File: src/rtl/minialu_operand_seq_if.sv
// Switch/button inputs and registered operand outputs between the board and the
// MiniALU operand sequencer.
interface minialu_operand_seq_if;
  logic [3:0] sw;
  logic       btn_load;
  logic       btn_clear;
  logic [3:0] A;
  logic [3:0] B;
  logic       SA;
  logic       SB;
  logic       Cin;
  logic       valid;
  logic [1:0] state;

  modport master (
    output sw, btn_load, btn_clear,
    input  A, B, SA, SB, Cin, valid, state
  );

  modport slave (
    input  sw, btn_load, btn_clear,
    output A, B, SA, SB, Cin, valid, state
  );
endinterface

File: src/rtl/minialu_operand_seq.sv
// Operand sequencer: loads A, B and {Cin,SB,SA} from one 4-bit switch bank over three
// button presses. Optional macro DEBOUNCE_EN adds a DB_CYCLES debounce on both buttons.
module minialu_operand_seq #(
  parameter int unsigned DB_CYCLES = 4
) (
  input  logic                 clk,
  input  logic                 rst_n,
  minialu_operand_seq_if.slave bus
);

  typedef enum logic [1:0] {
    WAIT_A  = 2'b00,
    WAIT_B  = 2'b01,
    WAIT_OP = 2'b10,
    READY   = 2'b11
  } state_t;

  localparam logic [7:0] DB_LAST = 8'(DB_CYCLES - 1);

  state_t     state_q, state_n;
  logic [3:0] a_q, a_n, b_q, b_n;
  logic [2:0] op_q, op_n;
  logic       valid_q, valid_n;

  logic ld_p0, ld_p1, clr_p0, clr_p1;
  logic ld_acc, clr_acc, ld_prev, run_q;
  logic load_pulse;
  logic sw3_unused;

  assign sw3_unused = bus.sw[3];

  // stage p0/p1: two-flop synchronizers; run_q keeps the first edge after reset release idle
  always_ff @(posedge clk or negedge rst_n) begin
    if (!rst_n) begin
      ld_p0   <= 1'b0;
      ld_p1   <= 1'b0;
      clr_p0  <= 1'b0;
      clr_p1  <= 1'b0;
      ld_prev <= 1'b0;
      run_q   <= 1'b0;
    end else begin
      ld_p0   <= bus.btn_load;
      ld_p1   <= ld_p0;
      clr_p0  <= bus.btn_clear;
      clr_p1  <= clr_p0;
      ld_prev <= ld_acc;
      run_q   <= 1'b1;
    end
  end

`ifdef DEBOUNCE_EN
  logic [7:0] ld_cnt, clr_cnt;

  // Returns {accepted level, counter}: the level flips after DB_CYCLES disagreeing samples.
  function automatic logic [8:0] db_step(input logic smp, input logic acc, input logic [7:0] cnt);
    if (smp == acc)
      return {acc, 8'd0};
    else if (cnt >= DB_LAST)
      return {smp, 8'd0};
    else
      return {acc, cnt + 8'd1};
  endfunction

  // stage p2: debounced accepted levels
  always_ff @(posedge clk or negedge rst_n) begin
    if (!rst_n) begin
      ld_acc  <= 1'b0;
      ld_cnt  <= 8'd0;
      clr_acc <= 1'b0;
      clr_cnt <= 8'd0;
    end else begin
      {ld_acc, ld_cnt}   <= db_step(ld_p1, ld_acc, ld_cnt);
      {clr_acc, clr_cnt} <= db_step(clr_p1, clr_acc, clr_cnt);
    end
  end
`else
  logic [7:0] db_last_unused;

  assign db_last_unused = DB_LAST;
  assign ld_acc         = ld_p1;
  assign clr_acc        = clr_p1;
`endif

  assign load_pulse = ld_acc & ~ld_prev & run_q;

  always_comb begin
    state_n = state_q;
    a_n     = a_q;
    b_n     = b_q;
    op_n    = op_q;
    valid_n = valid_q;
    if (clr_acc) begin
      state_n = WAIT_A;
      a_n     = '0;
      b_n     = '0;
      op_n    = '0;
      valid_n = 1'b0;
    end else if (load_pulse) begin
      case (state_q)
        WAIT_A: begin
          a_n     = bus.sw;
          state_n = WAIT_B;
        end
        WAIT_B: begin
          b_n     = bus.sw;
          state_n = WAIT_OP;
        end
        WAIT_OP: begin
          op_n    = bus.sw[2:0];
          valid_n = 1'b1;
          state_n = READY;
        end
        READY: begin
          a_n     = bus.sw;
          valid_n = 1'b0;
          state_n = WAIT_B;
        end
        default: state_n = WAIT_A;
      endcase
    end
  end

  // stage out: registered operand set
  always_ff @(posedge clk or negedge rst_n) begin
    if (!rst_n) begin
      state_q <= WAIT_A;
      a_q     <= '0;
      b_q     <= '0;
      op_q    <= '0;
      valid_q <= 1'b0;
    end else begin
      state_q <= state_n;
      a_q     <= a_n;
      b_q     <= b_n;
      op_q    <= op_n;
      valid_q <= valid_n;
    end
  end

  assign bus.A     = a_q;
  assign bus.B     = b_q;
  assign bus.SA    = op_q[0];
  assign bus.SB    = op_q[1];
  assign bus.Cin   = op_q[2];
  assign bus.valid = valid_q;
  assign bus.state = state_q;

endmodule
File: src/flat_wrapper.sv
// flat-port wrapper written by rule: the top's interface ports become plain ports
module minialu_operand_seq_flat 
#(
  parameter int unsigned DB_CYCLES = 4
)
  (clk, rst_n, bus_sw, bus_btn_load, bus_btn_clear, bus_A, bus_B, bus_SA, bus_SB, bus_Cin, bus_valid, bus_state);
  minialu_operand_seq_if bus_i ();
  input  logic clk;
  input  logic rst_n;
  input wire logic [$bits(bus_i.sw)-1:0] bus_sw;
  input wire logic [$bits(bus_i.btn_load)-1:0] bus_btn_load;
  input wire logic [$bits(bus_i.btn_clear)-1:0] bus_btn_clear;
  output wire logic [$bits(bus_i.A)-1:0] bus_A;
  output wire logic [$bits(bus_i.B)-1:0] bus_B;
  output wire logic [$bits(bus_i.SA)-1:0] bus_SA;
  output wire logic [$bits(bus_i.SB)-1:0] bus_SB;
  output wire logic [$bits(bus_i.Cin)-1:0] bus_Cin;
  output wire logic [$bits(bus_i.valid)-1:0] bus_valid;
  output wire logic [$bits(bus_i.state)-1:0] bus_state;
  assign bus_i.sw = bus_sw;
  assign bus_i.btn_load = bus_btn_load;
  assign bus_i.btn_clear = bus_btn_clear;
  assign bus_A = bus_i.A;
  assign bus_B = bus_i.B;
  assign bus_SA = bus_i.SA;
  assign bus_SB = bus_i.SB;
  assign bus_Cin = bus_i.Cin;
  assign bus_valid = bus_i.valid;
  assign bus_state = bus_i.state;
  minialu_operand_seq #(.DB_CYCLES(DB_CYCLES)) u_core (.clk(clk), .rst_n(rst_n), .bus(bus_i));
endmodule
File: config.mk
export PLATFORM = ihp-sg13g2
export DESIGN_NAME = minialu_operand_seq_flat
export DESIGN_NICKNAME = d
export VERILOG_FILES = /design/src/rtl/minialu_operand_seq_if.sv /design/src/rtl/minialu_operand_seq.sv /design/src/flat_wrapper.sv
export SDC_FILE = /design/constraint.sdc
export NUM_CORES = 1
export LEC_CHECK = 0
export BUFFER_PORTS_ARGS = -buffer_cell sg13g2_buf_1
export CORE_AREA = 17 17 80 83
export CTS_CLUSTER_DIAMETER = 40
export CTS_CLUSTER_SIZE = 7
export DETAILED_ROUTE_END_ITERATION = 10
export DIE_AREA = 0 0 97 100
export GPL_TIMING_DRIVEN = 0
export PLACE_DENSITY = 0.64
export SKIP_LAST_GASP = 1
export SYNTH_ARGS = -nofsm -noshare
export SYNTH_HDL_FRONTEND = slang
export SYNTH_SLANG_ARGS = --single-unit
File: constraint.sdc
create_clock -name clk -period 1.6 [get_ports clk]
set_clock_uncertainty 0.2 [all_clocks]
set_input_delay 0.08 -clock clk [delete_from_list [all_inputs] [get_ports clk]]
set_output_delay 0.08 -clock clk [all_outputs]
set_load 0.03 [all_outputs]
# After elaboration in Yosys (flattened, before gate mapping)
# Index checks and enable logic that the tools add are counted.
# word_totals
ff_bits	20
latchBits	0
ram_bits	0
romBits	0
input_bits	8
out_inout_bits	14
elab_cells	43
n_memories	0
# classes
n_addsub	0
n_mul	0
div	0
magnitude_cmp	0
n_eq_ne	3
n_shift	0
mux	15
bitwise	3
reduce_logical	11
# ops
cell	n
$mux 4	6
$mux 3	3
$reduce_and 2->1	4
$reduce_bool 2->1	4
$pmux 2 s3	1
$eq 2x2->1 const B	2
$mux 2	2
$reduce_bool 3->1	1
$and 1x1->1	2
$eq 2x1->1 const B	1
$logic_not 2->1	1
$mux 1	2
$pmux 1 s2	1
$reduce_or 2->1	1
$not 1->1	1

# Longest topological paths before layout
# Gate-level depths: netlist of the first run.
# logic_depth
ltp_word	5
mapped_depth	4
depth_no_buf	3

# Worst setup path before layout of the first run
# No wires, ideal clock.
# synth_timing
path_type	flip-flop to flip-flop
from	reg u_core.ld_prev
to	reg u_core.a_q[0], in the netlist u_core.bus.A[0]
setup_time_ns	0.122
t_arrival_ns	0.733
required_ns	1.278
slack_ns	0.545
stages_incl_launch_ff	4
path_buffers	0
synth_period_minus_slack_ns	1.055
cell_sequence	dfrbpq_1 nand3b_1 nor3_2 mux2_1
# synth_between
elab_chain_len	5
# synth_lines
item	line	rtl
start, declared	minialu_operand_seq.sv:26	logic ld_acc, clr_acc, ld_prev, run_q;
start signal, assigned	minialu_operand_seq.sv:46	ld_prev <= ld_acc;
$not 1->1	minialu_operand_seq.sv:84	assign load_pulse = ld_acc & ~ld_prev & run_q;
$and 1x1->1 (2 in a row)	minialu_operand_seq.sv:84	
$reduce_bool 2->1 (no line)	n/a	
$reduce_and 2->1 (no line)	n/a	
end signal, assigned	minialu_operand_seq.sv:133	a_q <= a_n;
end, declared	minialu_operand_seq.sv:21	logic [3:0] a_q, a_n, b_q, b_n;
# Every way passes these cells.
# A chain may end at the register's enable or synchronous reset.

# Worst setup path in the final report of the first run
# layout_timing
from	reg u_core.clr_p1, in the netlist u_core.clr_acc
to	reg u_core.op_q[1]
# layout_between
elab_chain_len	2
word_cells_on_any_way	4
classes_between	mux: 1; reduce/logical: 3
# layout_lines
item	line	rtl
start, declared	minialu_operand_seq.sv:25	logic ld_p0, ld_p1, clr_p0, clr_p1;
start signal, assigned	minialu_operand_seq.sv:45	clr_p1 <= clr_p0;
$reduce_bool 2->1 (no line)	n/a	
$reduce_and 2->1 (no line)	n/a	
end signal, assigned	minialu_operand_seq.sv:135	op_q <= op_n;
end, declared	minialu_operand_seq.sv:22	logic [2:0] op_q, op_n;
# Several ways; a longest one is shown, not always the timed one.

==> out/metrics.csv, run 1 <==
stage;metric;value;unit
routing;drt_iter0_markers;23;
global_route;grt_start_max_net_pins;9;
timing;fmax;0.811;GHz
clock_network;clk_pin_slew;0.06;ns
synth;syn_nets;71;
synth;yosysSeqAreaShare;66.1;%
final_layout;final_nets;110;
clock_network;cts.sinks;20;
synth;synth_top_cell_area_share;66.1;%
floorplan;core_area;3770;um^2
floorplan;io_pins;22;
timing;setup_tns;0;ns
synth;netlist_instances;63;
clock_network;numCtsBuffers;5;
synth;yosysTopAreaCell;dfrbpq_1;
floorplan;die_h;100;um
final_layout;fin_cells;100;
synth;syn_avg_cell_area;23.5;um^2
clock_network;htreeDepth;2;
run_status;violations;hold timing;
clock_network;tritoncts;built;
timing;hold_viol;1;
placement;dp.cells;89;
power_and_ir_drop;p_leak;132;nW
floorplan;row_count;16;
routing;drtAntennaViolNets;0;
timing;slew_viol_final;0;
timing;timing.hold.ws;-0.000108;ns
timing;finalSetupViolations;0;
synth;synth-xor-area-share;0;%
critical_path;worstSetupStartpointType;flop;
critical_path;cp.arrival;1.11;ns
synth;synth-simple-area-share;15.2;%
floorplan;start_util;39.3;%
clock_network;clock_path_buffers;2;
synth;synth_comb_area_leader;simple AND/OR/NAND/NOR gates;
final_layout;drive_gt1_share;9.00;%
routing;wl_per_cell;23.9;um
routing;dr.pass1.iters;2;
hold_path;holdCritPathClass;flop to flop;
critical_path;cp.required;1.47;ns
synth;synth.area.mux_share;13.5;%
critical_path;end_kind;flop;
routing;vias;536;
clock_network;post_cts.repair.setup_buffers;0;
routing;wl_metal3;1140;um
routing;drc_errors;0;
timing;min_period;1.23;ns
global_route;grt_pass1_wl;4010;um
floorplan;die_area;9700;um^2
timing;rsz0062_at_grt;false;
synth;synth_compound_area_share;3.06;%
clock_network;cts_resized;0;
routing;metal4_length;0;um
synth;ys_warn_count;1;
critical_path;crit_type;flop to flop;
placement;place.detailed.hpwl;1770;um
synth;syn_area;1480;um^2
routing;metal2_length;1250;um
routing;wl;2390;um
final_layout;multi_input_area;470;um^2
final_layout;mostFrequentLayoutCells;28 x buf_1, 20 x dfrbpq_1, 16 x nor2b_1, 11 x mux2_1, 6 x dlygate4sd3_1;
final_layout;nFillCells;213;
clock_network;root_buffer;buf_2;
final_layout;fin_area;1810;um^2
timing;tightest_slew;0.235;ns
routing;viasPerCell;5.36;
power_and_ir_drop;p_per_area;495;nW/um^2
final_layout;seq_area;980;um^2
floorplan;taps;0;
global_route;antenna_found_initial;0;
final_layout;antennaDiodeCount;0;
timing;period_share;77.1;%
synth;yosys-top-cells-area;dfrbpq_1 66%, mux2_1 13%, nor2b_1 9.8%;
final_layout;final_common_cell;buf_1;
power_and_ir_drop;power;0.898;mW
job;maxCapViolations;0;
global_route;groute.usage.overall;4.03;%
synth;netlist-cell-type-count;13;
timing;drv_fanout;0;
global_route;grt_overflow;0;
final_layout;syn_to_final_growth;22.4;%
placement;io_buffers;21;
clock_network;ctsHoldBuffers;6;
placement;placed_area;1670;um^2
global_route;grt_pass1_vias;634;
power_and_ir_drop;peakVddDrop;2310;uV
clock_network;insertion_delay;0.19;ns
placement;gp_congestion;0.477;
timing;slew-limit-headroom;90.6;%
critical_path;cp_max_fo;8;
run_status;status;finished, violations left;
floorplan;fp.dieW;97;um
synth;ys_ff_latch;20;
[sequential cells by signal (all words and copies together) (netlist names)]
name              flops
u_core.bus.A          4
u_core.bus.B          4
u_core.bus.state      2
u_core.bus.valid      1
u_core.clr_acc        1
u_core.clr_p0         1
u_core.ld_acc         1
u_core.ld_p0          1
u_core.ld_prev        1
u_core.op_q           3
u_core.run_q          1
[cells in the mapped netlist, drive strengths merged]
library cell  count
dfrbpq           20
nor2b            17
mux2             11
a21oi             3
buf               2
inv               2
nand2b            2
o21ai             2
and2              1
nand3b            1
nor3              1
tiehi             1
[power by group]
part	total [mW]	internal, mW	switching (mW)
registers	0.684	0.681	0.00314
logic	0.0519	0.0258	0.0261
clock network	0.162	0.0622	0.0994
[area by class of cell]
cell class | count | area share, %
Timing Repair Buffer | 32 | 15.8
Tie cell | 1 | 0.400
Multi-Input combinational cell | 38 | 25.9
Inverter | 2 | 0.600
Sequential cell | 20 | 54.0
Buffer | 2 | 0.800
Clock buffer | 5 | 2.50
[path summary, 6_finish.rpt]
path | start | end | slack, ns | cells past startpoint
max | u_core.clr_acc | u_core.op_q[1] | 0.37 | 6
min | u_core.ld_p0 | u_core.ld_acc | -0.0001 | 0
max reg2reg | u_core.clr_acc | u_core.op_q[1] | 0.37 | 6
min reg2reg | u_core.ld_p0 | u_core.ld_acc | -0.0001 | 0
max in group asynchronous | rst_n | u_core.bus.B[0] | 0.86 | 3
min in group asynchronous | rst_n | u_core.clr_p0 | 0.03 | 2
[worst max-delay path, stage by stage, from the launching register on]
cell and delay (ns):
dfrbpq_1 0.18, buf_1 0.07, buf_1 0.16, buf_1 0.13, buf_1 0.19, nor2b_1 0.07
mux2_1 0.11
[stage by stage]
step           util [%]  setup slack, ns
2_1_floorplan         -            0.545
3_3_place_gp       43.3            0.433
3_5_place_dp       44.3            0.389
4_1_cts            48.1            0.361
5_1_grt            48.1            0.267
6_report           48.1            0.367
[per-layer routing]
| metal | share of wire (%) | vias to the layer above | GRT usage [%] |
|---|---|---|---|
| Metal5 | 0 | - | 0 |
| Metal4 | 0 | 0 | 0 |
| Metal1 | - | 299 | - |
| Metal3 | 48 | 0 | 6.42 |
| Metal2 | 52 | 237 | 10.3 |
[kinds of logic (layout without fill, tap and decap cells)]
logic type / after synthesis / after routing
muxes: 11 / 11
and+or+nand+nor: 22 / 22
DFF: 20 / 20
other: 1 / 1
AOI/OAI and AO/OA: 5 / 5
buffers and inverters: 4 / 41
Power figures use the tool's default switching activity.
==> run 2: changes to the inputs <==
--- a/config.mk
+++ b/config.mk
@@ -12,7 +12,7 @@
 export DETAILED_ROUTE_END_ITERATION = 10
 export DIE_AREA = 0 0 97 100
 export GPL_TIMING_DRIVEN = 0
-export PLACE_DENSITY = 0.64
+export PLACE_DENSITY = 0.67
 export SKIP_LAST_GASP = 1
 export SYNTH_ARGS = -nofsm -noshare
 export SYNTH_HDL_FRONTEND = slang
==> constraint.sdc (replaced) <==
create_clock -name clk -period 1.1 [get_ports clk]
set_clock_uncertainty 0.2 [all_clocks]
set_input_delay 0.055 -clock clk [delete_from_list [all_inputs] [get_ports clk]]
set_output_delay 0.055 -clock clk [all_outputs]
set_load 0.03 [all_outputs]
==> out/metrics.csv, run 2 (synthesis results as in run 1) <==
stage;metric;value;unit
global_route;groute.usage.overall;4.13;%
floorplan;taps;0;
routing;vias;554;
routing;route.top_layer_used;Metal3;
global_route;grt_pass1_wl;4020;um
clock_network;cts.sinks;20;
power_and_ir_drop;power;1.32;mW
floorplan;die_area;9700;um^2
hold_path;min_to;u_core.ld_prev;
clock_network;tritoncts;built;
routing;drt_iter0_markers;50;
routing;wl;2510;um
power_and_ir_drop;combinationalPowerShare;6.7;%
routing;wl_per_cell;23.0;um
clock_network;insertion_delay;0.19;ns
floorplan;fp.dieW;97;um
timing;finalSetupViolations;0;
placement;place.detailed.hpwl;1820;um
timing;slew_viol_final;0;
timing;drv_fanout;0;
timing;min_period;1.10;ns
global_route;antenna_found_initial;0;
critical_path;worstSetupStartpointType;flop;
hold_path;holdCritPathClass;flop to flop;
critical_path;ff2ff_path_depth;4;
timing;tightest_slew;0.223;ns
critical_path;r2r_end;u_core.bus.A[2];
power_and_ir_drop;p_per_area;681;nW/um^2
clock_network;htreeDepth;2;
hold_path;min_path_cells;0;
routing;dr.pass1.iters;3;
routing;viasPerCell;5.08;
timing;slew-limit-headroom;91.1;%
final_layout;antennaDiodeCount;0;
floorplan;die_h;100;um
critical_path;end_kind;flop;
timing;timing.hold.ws;0.0162;ns
power_and_ir_drop;p_leak;127;nW
power_and_ir_drop;pwr-share-clk;17.7;%
global_route;grt_overflow;0;
critical_path;cp.arrival;0.96;ns
timing;fmax;0.913;GHz
critical_path;r2r_start;u_core.ld_acc;
placement;gp_congestion;0.483;
timing;timing.final.ws_setup;0.00486;ns
power_and_ir_drop;sw_frac_of_total;14.2;%
timing;hold_viol;0;
power_and_ir_drop;peakVddDrop;4350;uV
routing;wl_metal3;1160;um
timing;setup_tns;0;ns
routing;metal2_length;1350;um
routing;drc_errors;0;
hold_path;worstHoldStart;u_core.ld_acc;
critical_path;crit_type;flop to flop;
global_route;grt_start_max_net_pins;9;
clock_network;clk_pin_slew;0.05;ns
job;maxCapViolations;0;
timing;period_share;99.6;%
critical_path;ff2ff_setup_slack;0.005;ns
global_route;grt_pass1_vias;612;
floorplan;io_pins;22;
power_and_ir_drop;internal-power;1.13;mW
final_layout;final_common_cell;buf_1;
critical_path;cp_max_fo;4;
final_layout;mostFrequentLayoutCells;29 x buf_1, 20 x dfrbpq_1, 16 x nor2b_1, 11 x mux2_1, 9 x dlygate4sd3_1;
floorplan;core_area;3770;um^2
floorplan;start_util;39.3;%
clock_network;root_buffer;buf_2;
final_layout;drive_gt1_share;13.8;%
floorplan;row_count;16;
clock_network;clock_path_buffers;2;
final_layout;final_nets;119;
placement;place_ws;-0.0995;ns
timing;rsz0062_at_grt;true;
power_and_ir_drop;power.switching;0.188;mW
placement;io_buffers;21;
power_and_ir_drop;power_frac_seq;75.6;%
final_layout;final_core_util;51.2;%
run_status;status;finished clean;
clock_network;numCtsBuffers;5;
critical_path;cp.required;0.97;ns
routing;drtAntennaViolNets;0;
final_layout;syn_to_final_growth;30.4;%
routing;metal4_length;0;um
## run 2: cell types whose count changed in the layout (fill, tap and decap cells not counted), sizes merged
| cell | previous run | this run |
|---|---|---|
| buf | 33 | 39 |
| dlygate4sd3 | 6 | 9 |
## run 2: how the worst max path moves through the flow
stage               cells after the start           start         endpoint
finish                                  4   u_core.ld_acc  u_core.bus.A[2]
detailed placement                      3   u_core.ld_acc  u_core.bus.A[0]
global placement                        3  u_core.ld_prev  u_core.bus.A[0]
floorplan                               3  u_core.ld_prev  u_core.bus.A[0]
CTS                                     6  u_core.clr_acc  u_core.bus.B[0]
global route                            4    u_core.run_q  u_core.bus.A[0]
## run 2: routing by layer
layer	global-route usage (%)	up-vias
Metal3	6.72	0
Metal2	10.3	239
Metal4	0	0
Metal1	-	315
Metal5	0	-
## run 2: power by group through the flow
stage | logic [mW] | clock network [mW] | registers (mW)
after floorplan | 0.0280 | 0 | 1.02
after global placement | 0.0589 | 0 | 1.01
after detailed placement | 0.0637 | 0 | 1.01
after CTS | 0.0865 | 0.240 | 0.995
after global routing | 0.0970 | 0.259 | 0.995
final | 0.0886 | 0.233 | 0.995
## run 2: area by class of cell
type | count | area, um^2
Fill cell | 210 | 1840
Sequential cell | 20 | 980
Multi-Input combinational cell | 38 | 475
Timing Repair Buffer | 41 | 397
Clock buffer | 5 | 45.4
Buffer | 2 | 16.3
Inverter | 2 | 10.9
Tie cell | 1 | 7.26
## run 2: stage by stage
step	instances	instance area [um^2]
4_1_cts	107	1900
6_report	109	1930
2_1_floorplan	63	1480
3_3_place_gp	84	1630
3_5_place_dp	89	1670
5_1_grt	109	1930
## run 2: worst max-delay path: stages, from the launching register on
cell	delay, ns
dfrbpq_1	0.19
nand3b_1	0.17
nor3_2	0.13
buf_2	0.13
mux2_1	0.16
## run 2: timing repair
action / in CTS / in global routing
pin swaps: 2 / 2
gates resized for setup: 3 / 4
cloned: 0 / 0
setup endpoints to repair: 12 / 13
hold buffers: 9 / 0
endpoints found under the hold margin: 17 / 0
setup buffers: 4 / 2
